==> config.mk <==
export PLATFORM = asap7
export DESIGN_NAME = load_store_unit
export DESIGN_NICKNAME = d
export VERILOG_FILES = /design/src/rtl/lsu_pkg.sv /design/src/rtl/lsu_lane_align.sv /design/src/rtl/load_store_unit.sv
export SDC_FILE = /design/constraint.sdc
export NUM_CORES = 1
export LEC_CHECK = 0
export ABC_AREA = 0
export BUFFER_PORTS_ARGS = -buffer_cell BUFx2_ASAP7_75t_R
export CAP_MARGIN = 25
export CORE_AREA = 1.5 1.5 19.5 19.7
export CORNER = TC
export CTS_CLUSTER_SIZE = 25
export DETAILED_ROUTE_END_ITERATION = 6
export DIE_AREA = 0 0 21 21.2
export GPL_ROUTABILITY_DRIVEN = 0
export SLEW_MARGIN = 0
export SYNTH_ARGS = -nofsm -noshare
export SYNTH_HDL_FRONTEND = slang
export SYNTH_SLANG_ARGS = --single-unit
==> constraint.sdc <==
# times in ps, capacitances in fF
create_clock -name Clock -period 315 [get_ports Clock]
set_input_delay 31.5 -clock Clock [delete_from_list [all_inputs] [get_ports Clock]]
set_output_delay 31.5 -clock Clock [all_outputs]
set_load 1 [all_outputs]
==> src/rtl/lsu_pkg.sv <==
// -----------------------------------------------------------------------------
// lsu_pkg
//   Shared definitions for the load/store unit:
//     - ReqSize encodings (byte / half / word / illegal)
//     - FSM state enumeration
//     - is_misaligned(): alignment test for a size and the low address bits
// -----------------------------------------------------------------------------
package lsu_pkg;

    localparam logic [1:0] SIZE_BYTE    = 2'd0;
    localparam logic [1:0] SIZE_HALF    = 2'd1;
    localparam logic [1:0] SIZE_WORD    = 2'd2;
    localparam logic [1:0] SIZE_ILLEGAL = 2'd3;

    typedef enum logic [1:0] {
        IDLE,
        ACCESS,
        WRITE,
        RESP
    } lsu_state_e;

    // Byte accesses are never misaligned; size 3 is handled as illegal elsewhere.
    function automatic logic is_misaligned(input logic [1:0] size, input logic [1:0] offset);
        return ((size == SIZE_HALF) && offset[0]) ||
               ((size == SIZE_WORD) && (offset != 2'b00));
    endfunction

endpackage

==> src/rtl/lsu_lane_align.sv <==
// -----------------------------------------------------------------------------
// lsu_lane_align
//   Purely combinational little-endian lane steering.
//   Inputs:
//     word        - memory word as read
//     offset      - byte offset within the word (already aligned for the size)
//     size        - access size encoding
//     sign_extend - sign-extend sub-word loads (ignored for word)
//     store_data  - right-justified store data
//   Outputs:
//     load_value  - extracted and extended load result
//     merged_word - word with only the addressed lane(s) replaced by store_data
// -----------------------------------------------------------------------------
module lsu_lane_align
    import lsu_pkg::*;
(
    input  logic [31:0] word,
    input  logic [1:0]  offset,
    input  logic [1:0]  size,
    input  logic        sign_extend,
    input  logic [31:0] store_data,
    output logic [31:0] load_value,
    output logic [31:0] merged_word
);

    logic [7:0]  byte_value;
    logic [15:0] half_value;

    assign byte_value = word[{offset, 3'b000} +: 8];
    assign half_value = offset[1] ? word[31:16] : word[15:0];

    always_comb begin
        // NOTE: every output gets a default before the case so no path leaves
        // it unassigned; otherwise synthesis would infer a latch.
        load_value  = word;
        merged_word = store_data;
        case (size)
            SIZE_BYTE: begin
                load_value  = {{24{sign_extend & byte_value[7]}}, byte_value};
                merged_word = word;
                merged_word[{offset, 3'b000} +: 8] = store_data[7:0];
            end
            SIZE_HALF: begin
                load_value  = {{16{sign_extend & half_value[15]}}, half_value};
                merged_word = word;
                if (offset[1]) merged_word[31:16] = store_data[15:0];
                else           merged_word[15:0]  = store_data[15:0];
            end
            default: ;
        endcase
    end

endmodule

==> src/rtl/load_store_unit.sv <==
// -----------------------------------------------------------------------------
// load_store_unit
//   CPU-side initiator for a word-organised data memory (combinational read,
//   write on the rising edge). Handles one byte/half/word load or store at a
//   time, doing read-modify-write for sub-word stores and extract/extend for
//   sub-word loads. Each accepted request ends in a one-cycle response.
//
//   Ports:
//     Clock, Reset                 - clock, synchronous active-high reset
//     ReqValid/ReqReady            - request handshake (ready only in IDLE)
//     ReqWrite, ReqSize, ReqSigned - store flag, size encoding, sign-extend
//     ReqAddress, ReqData          - byte address, right-justified store data
//     RespValid, RespError         - one-cycle response pulse, error flag
//     RespData                     - load result, held until next response
//     MemAddress                   - word-aligned memory address
//     MemWriteData, MemWriteEnable - write word and strobe
//     MemReadData                  - combinational read of word at MemAddress
// -----------------------------------------------------------------------------
module load_store_unit
    import lsu_pkg::*;
#(
    parameter int ADDR_WIDTH        = 32,
    parameter bit ERROR_ON_MISALIGN = 1'b1
) (
    input  logic                  Clock,
    input  logic                  Reset,
    input  logic                  ReqValid,
    output logic                  ReqReady,
    input  logic                  ReqWrite,
    input  logic [1:0]            ReqSize,
    input  logic                  ReqSigned,
    input  logic [ADDR_WIDTH-1:0] ReqAddress,
    input  logic [31:0]           ReqData,
    output logic                  RespValid,
    output logic                  RespError,
    output logic [31:0]           RespData,
    output logic [ADDR_WIDTH-1:0] MemAddress,
    output logic [31:0]           MemWriteData,
    output logic                  MemWriteEnable,
    input  logic [31:0]           MemReadData
);

    lsu_state_e            state;
    logic                  ready_q;
    logic                  write_enable_q;
    logic                  resp_valid_q;
    logic                  resp_error_q;
    logic [31:0]           resp_data_q;
    logic [ADDR_WIDTH-1:0] mem_address_q;
    logic [31:0]           mem_write_data_q;

    // Captured request
    logic                  write_q;
    logic                  sign_q;
    logic [1:0]            size_q;
    logic [1:0]            offset_q;
    logic [31:0]           data_q;

    logic                  accept;
    logic                  req_error;
    logic [1:0]            req_offset;
    logic [31:0]           load_value;
    logic [31:0]           merged_word;

    assign accept = ReqValid && ready_q;

    // With alignment errors disabled, the low bits below the access size are
    // simply dropped so the access proceeds on the aligned-down address.
    always_comb begin
        req_offset = ReqAddress[1:0];
        case (ReqSize)
            SIZE_HALF: req_offset = {ReqAddress[1], 1'b0};
            SIZE_WORD: req_offset = 2'b00;
            default: ;
        endcase
    end

    assign req_error = (ReqSize == SIZE_ILLEGAL) ||
                       (ERROR_ON_MISALIGN && is_misaligned(ReqSize, ReqAddress[1:0]));

    // NOTE: the captured request is only read after an accept has loaded it,
    // so these data registers carry no reset.
    always_ff @(posedge Clock) begin
        if (accept) begin
            write_q  <= ReqWrite;
            sign_q   <= ReqSigned;
            size_q   <= ReqSize;
            offset_q <= req_offset;
            data_q   <= ReqData;
        end
    end

    lsu_lane_align u_lane_align (
        .word        (MemReadData),
        .offset      (offset_q),
        .size        (size_q),
        .sign_extend (sign_q),
        .store_data  (data_q),
        .load_value  (load_value),
        .merged_word (merged_word)
    );

    // NOTE: sequential state uses non-blocking assignments so every register
    // samples pre-edge values regardless of statement order.
    always_ff @(posedge Clock) begin
        if (Reset) begin
            state            <= IDLE;
            ready_q          <= 1'b0;
            write_enable_q   <= 1'b0;
            resp_valid_q     <= 1'b0;
            resp_error_q     <= 1'b0;
            resp_data_q      <= '0;
            mem_address_q    <= '0;
            mem_write_data_q <= '0;
        end else begin
            resp_valid_q   <= 1'b0;
            resp_error_q   <= 1'b0;
            write_enable_q <= 1'b0;
            ready_q        <= 1'b0;
            case (state)
                IDLE: begin
                    ready_q <= 1'b1;
                    if (accept) begin
                        ready_q       <= 1'b0;
                        mem_address_q <= {ReqAddress[ADDR_WIDTH-1:2], 2'b00};
                        if (req_error) begin
                            state        <= RESP;
                            resp_valid_q <= 1'b1;
                            resp_error_q <= 1'b1;
                            resp_data_q  <= '0;
                        end else if (ReqWrite && (ReqSize == SIZE_WORD)) begin
                            // Full-word store needs no read; go straight to WRITE.
                            state            <= WRITE;
                            write_enable_q   <= 1'b1;
                            mem_write_data_q <= ReqData;
                        end else begin
                            state <= ACCESS;
                        end
                    end
                end
                ACCESS: begin
                    // The only cycle in which MemReadData is consumed.
                    if (write_q) begin
                        state            <= WRITE;
                        write_enable_q   <= 1'b1;
                        mem_write_data_q <= merged_word;
                    end else begin
                        state        <= RESP;
                        resp_valid_q <= 1'b1;
                        resp_data_q  <= load_value;
                    end
                end
                WRITE: begin
                    state        <= RESP;
                    resp_valid_q <= 1'b1;
                end
                RESP: begin
                    state   <= IDLE;
                    ready_q <= 1'b1;
                end
                default: state <= IDLE;
            endcase
        end
    end

    assign ReqReady       = ready_q;
    assign RespValid      = resp_valid_q;
    assign RespError      = resp_error_q;
    assign RespData       = resp_data_q;
    assign MemAddress     = mem_address_q;
    assign MemWriteData   = mem_write_data_q;
    // Gated by Reset so a reset landing in WRITE never reaches the memory.
    assign MemWriteEnable = write_enable_q && !Reset;

endmodule

==> results of run 1 <==
-- registers in the layout (all words and copies together) (netlist names) --
| name | count |
|---|---|
| MemWriteData | 32 |
| RespData | 32 |
| data_q | 32 |
| MemAddress | 30 |
| offset_q | 2 |
| size_q | 2 |
| state | 2 |
| ReqReady | 1 |
| RespError | 1 |
| RespValid | 1 |
| sign_q | 1 |
| write_enable_q | 1 |
| write_q | 1 |
-- power groups by stage --
stage	registers (mW)	clock network (mW)	logic [mW]
4_1_cts	0.862	0.654	1.07
3_3_place_gp	0.881	0	1.03
3_5_place_dp	0.881	0	1.03
5_1_grt	0.869	0.671	1.12
6_report	0.862	0.647	1.07
2_1_floorplan	0.854	0	0.848
-- synthesized netlist by cell type (3+ instances only) --
master,n
NOR2x1,27
OAI21x1,24
OR2x2,43
AND4x1,10
OA211x2,63
BUFx6f,3
AO21x1,76
AO221x1,35
BUFx2,68
BUFx3,3
OR3x1,40
OA21x2,20
AOI21x1,29
INVx1,141
NAND2x1,21
OAI22x1,15
AO32x1,23
AND2x2,23
AOI221x1,9
DFFHQNx1,138
AND3x1,26
-- layout make-up --
type                            instances  area, µm²  share of cell area, %
Multi-Input combinational cell        498       52.6                   37.8
Tie cell                                2     0.0875                 0.0628
Clock buffer                           25       5.95                   4.27
Inverter                              142       6.24                   4.48
Clock inverter                          7      0.671                  0.481
Sequential cell                       138       40.2                   28.9
Tap cell                              132       3.85                   2.76
Timing Repair Buffer                  392       29.7                   21.3
-- final timing paths --
kind | slack [ps] | endpoint | from
worst max-delay path | 21 | MemWriteData[2] | state[0]
worst min-delay path | 3 | data_q[22] | ReqData[22]
worst max register to register | 21 | MemWriteData[2] | state[0]
worst min register to register | 54 | RespData[7] | RespData[7]
-- stage by stage --
step / util, % / hold slack, ps / total power, mW / cells
final: 43.5 / 3.32 / 2.58 / 1336
after global routing: 43.5 / 0.309 / 2.66 / 1336
after CTS: 43.4 / 0.312 / 2.59 / 1331
after detailed placement: 37.8 / 52.5 / 1.91 / 1146
after global placement: 37.8 / 52.3 / 1.91 / 1146
after floorplan: - / 38.6 / 1.70 / 855
-- kinds of logic after synthesis --
family | Yosys count | share of synthesized area, %
and+or+nand+nor | 196 | 16.7
DFF | 138 | 38.3
buffers and inverters | 217 | 11.4
other | 1 | 0.0417
AOI/OAI and AO/OA | 302 | 33.5
-- what timing repair did --
| item | in CTS | in global routing |
|---|---|---|
| hold buffers | 153 | 5 |
| resized for setup | 0 | 0 |
| endpoints found under the hold margin | 132 | 5 |
-- worst max-delay path: cells and delay by family, from the launching register on --
kind | cells | cell delay (ps)
DFF | 1 | 56
buffers and inverters | 2 | 70
and+or+nand+nor | 1 | 36
AOI/OAI and AO/OA | 2 | 103
-- per-layer routing --
metal,vias up,track usage (%)
M7,-,0
M6,0,0
M5,2,3.15
M4,152,2.49
M3,577,15.9
M2,5034,20.3
M1,3640,-
==> metrics.txt, run 1 <==
YS warnings=1; CP Launch Type=register; Yosys top cell area share=38.3%; DP Area=121 µm²; Comb pwr share=41.5%; crit-path max FO=29; share of cells above drive strength 1=48.3%; M3 wire length=1.44 mm; max-cap viol count=0; Slowest-stage cell, CP=AO32x1; first-pass GRT wire length=4.77 mm; mapped cell area=105 µm²; Cell Rows=66; Flop pwr share=33.4%; register area share after synthesis=38.3%; Avg Inst Size Synth=0.123 µm²; post-synthesis cell count=854; largest net degree at the start of global routing=38; io pins=203; Clk pwr share=25.1%; synth top area cells=DFFHQNx1 (38%), OA211x2 (7.0%), AO21x1 (6.3%); relative slew slack=58.6%; Die Y=21.2 µm; dpl ws=28.5 ps; detailed placer's ending HPWL=2.37 mm; critical path class=reg2reg; Final ANT Viol Nets=0; gr ovfl total=0; PD cells=18500 mW/mm²; Tcrit/Tclk final=93.3%; crit end category=register; Reg2Reg Depth=5; CTS tree=done; root buffer cell=BUFx4; Max H-tree Level=4; Critical Path AT=372 ps; Fill cells=1778; run status=complete, no violations; Pint=1.67 mW; most common library cell in the layout ignoring fill and taps=BUFx2; final WL=3.20 mm; unrepaired setup endpoints after global routing=false; hold path depth=4; Most used DFF post-synth=DFFHQNx1; net switching fraction of the power=35.2%; initial drt markers=304; setup ws final=21.0 ps; Die W=21 µm; maximum VDD drop=5.48 mV; ANT cells=0; die footprint=445 µm²; Nets=1294; HP Class=in2reg; Clock Path Buffers=2; DR WL M4=286 µm; Final Hold Viols=0; Starting Density=32.7%; Syn-to-layout area delta=32.8%; biggest cell delay along the critical path=59 ps; most frequent cells in the layout=BUFx2 (359), INVx1 (140), DFFHQNx1 (138); 1st-pass router iterations=4; worst slew pin tran=132 ps; Vias/cell=7.04; most used cell, CP=AO32x1; Pleak=131 nW; min Tclk post-route=294 ps; largest area contributor in the netlist=DFFHQNx1; Sw Pwr=0.907 mW; FF+latch count, synth=138; Clock Skew=5.83 ps; wl on M2=1.30 mm; detail-routed net length per standard cell=2.39 µm; Yosys cell types=34; Critical Path RT=393 ps; DRC violations left=0; total number of vias=9405; Setup TNS=0 ps; Finish-stage setup viols=0; GRT Util Overall=8.53%; Pins Over Slew Limit=0; CTS Buf Count=17; Core ar.=320 µm²; vias in the first global route=8607; Num Clock Sinks=138; Critical Path, Cell by Cell=BUFx3, OR3x1, AO32x1, BUFx6f, AO32x1; Design Area, Final=139 µm²; Post-synth ARST share=0%; IO Port Bufs=200; Skew-Pair Late Insertion Delay=88 ps; clock slew at reported path FFs=18 ps; post-CTS setup buffers=0; Highest Clock Rate=3400 MHz
(Power assumes the default switching activity.)
==> run 2, diff against run 1 <==
--- a/config.mk
+++ b/config.mk
@@ -10,6 +10,7 @@
 export CAP_MARGIN = 25
 export CORE_AREA = 1.5 1.5 19.5 19.7
 export CORNER = TC
+export CTS_BUF_LIST = BUFx8_ASAP7_75t_R
 export CTS_CLUSTER_SIZE = 25
 export DETAILED_ROUTE_END_ITERATION = 6
 export DIE_AREA = 0 0 21 21.2
==> run 2 against run 1 <==
  * Global-route usage is 0.28 points lower
  * Setup slack better by 0.59 ps
  * Die area stayed put
  * Routed wire length is 3.1% lower
  * Clock power is 32% lower
==> metrics.txt, run 2 (synthesis results as in run 1) <==
Core ar.=320 µm² (unchanged); maximum VDD drop=4.45 mV (-19%); Die Y=21.2 µm (unchanged); CTS Buf Count=17 (unchanged); Max H-tree Level=4 (unchanged); Critical Path, Cell by Cell=BUFx3, OR3x1, AO32x1, BUFx6f, AO32x1; Nets=1184 (-8.5%); unrepaired setup endpoints after global routing=false; first-pass GRT wire length=4.57 mm (-4.2%); root buffer cell=BUFx8; Pleak=119 nW (-9.0%); HP Class=in2reg; reg2reg start=state[0]; CTS tree=done; initial drt markers=267 (-12%); M3 wire length=1.35 mm (-6.3%); dpl ws=28.5 ps (unchanged); min Tclk post-route=293 ps (-0.588 ps); setup ws final=21.6 ps (+0.588 ps); Pwr Total=2.34 mW (-9.2%); IO Port Bufs=200 (unchanged); Tcrit/Tclk final=93.1% (-0.19 points); detailed placer's ending HPWL=2.37 mm (unchanged); Final ANT Viol Nets=0 (unchanged); final WL=3.10 mm (-3.1%); CP Launch Type=register; GRT Util Overall=8.25% (-0.28 points); PD cells=18200 mW/mm² (-2.0%); Skew-Pair Late Insertion Delay=64 ps (-23 ps); detail-routed net length per standard cell=2.53 µm (+5.6%); gr ovfl total=0 (unchanged); relative slew slack=58.3% (-0.34 points); most frequent cells in the layout=BUFx2 (248), INVx1 (141), DFFHQNx1 (138); vias in the first global route=8021 (-6.8%); Finish-stage setup viols=0 (unchanged); ANT cells=0 (unchanged); Post-Place Cells=1146 (unchanged); Critical Path AT=350 ps (-21 ps); Num Clock Sinks=138 (unchanged); 1st-pass router iterations=4 (unchanged); run status=complete, no violations; Highest Clock Rate=3410 MHz (+0.20%); crit-path max FO=29 (unchanged); critical path class=reg2reg; total number of vias=8941 (-4.9%); max-cap viol count=0 (unchanged); wl on M2=1.27 mm (-2.3%); die footprint=445 µm² (unchanged); Clock Path Buffers=2 (unchanged); Fill cells=1752 (-1.5%); biggest cell delay along the critical path=59 ps (about the same); Critical Path RT=372 ps (-21 ps); worst slew pin tran=133 ps (+1.08 ps); crit end category=register; Pins Over Slew Limit=0 (unchanged); HP Start=ReqData[14]; largest net degree at the start of global routing=38 (unchanged); Non-Filler Instances=1226 (-8.2%); fin util=40.3% (-3.2 points); Die W=21 µm (unchanged); DR WL M4=282 µm (-1.4%); Starting Density=32.7% (unchanged); Final Hold Viols=0 (unchanged); share of cells above drive strength 1=43.0% (-5.3 points); Cell Rows=66 (unchanged); clock slew at reported path FFs=17 ps (about the same); most used cell, CP=AO32x1; Slowest-stage cell, CP=AO32x1; critical path launch point=state[0]; Syn-to-layout area delta=23.0%; Gates resized, CTS repair=0 (unchanged); Clock Skew=4.60 ps (-1.23 ps); most common library cell in the layout ignoring fill and taps=BUFx2; Vias/cell=7.29 (+3.6%); io pins=203 (unchanged); DRC violations left=0 (unchanged); Setup TNS=0 ps (unchanged)
-- run 2: cell count changes in the layout (fill, tap and decap cells not counted) --
cell and delta:
BUFx4f -1, BUFx8 +18, BUFx4 -1, BUFx10 -17, INVx4 +5, BUFx24 -5
BUFx2 -111, INVx2 +1, INVx1 +1
-- run 2: per-stage QoR --
step	hold WS [ps]	instance area [µm²]
floorplan	38.6	105
global placement	52.3	121
detailed placement	52.5	121
CTS	0.320	129
global route	1.44	129
finish	3.14	129
-- run 2: final timing paths --
kind / endpoint / slack, ps / depth (start not counted)
max reg2reg: MemWriteData[2] / 22 / 5
max: MemWriteData[2] / 22 / 5
min reg2reg: RespData[7] / 54 / 1
min: data_q[14] / 3 / 3
-- run 2: report_power, final --
| group | leakage (nW) | switching, mW | internal, mW |
|---|---|---|---|
| clock network | 5.70 | 0.223 | 0.214 |
| logic | 82.5 | 0.572 | 0.473 |
| registers | 30.8 | 0.0944 | 0.766 |
-- run 2: repair_timing --
action / CTS / global route
hold buffers: 42 / 6
endpoints found under the hold margin: 50 / 6
setup buffers: 0 / 0
-- run 2: worst max-delay path, delay by kind of cell (launching register included) --
family                 cells  cell delay (ps)
AND/OR/NAND/NOR            1               36
flip-flops                 1               57
buffers and inverters      2               70
AO/OA/AOI/OAI              2              103
-- run 2: final cells by class --
class                   count  area (µm²)  area share [%]
repair buffers            282        21.6            16.8
multi-input cells         498        52.6            40.8
well taps                 132        3.85            2.98
inverters                 142        6.24            4.84
flip-flops and latches    138        40.2            31.2
clock buffers              18        3.15            2.44
clock inverters            14        1.21           0.938
tie cells                   2      0.0875          0.0678
-- run 2: per-layer routing --
| metal | vias to the layer above | track usage (%) |
|---|---|---|
| M1 | 3420 | - |
| M2 | 4782 | 19.8 |
| M3 | 581 | 14.7 |
| M4 | 154 | 2.57 |
| M5 | 4 | 3.63 |
| M6 | 0 | 0 |
| M7 | - | 0 |
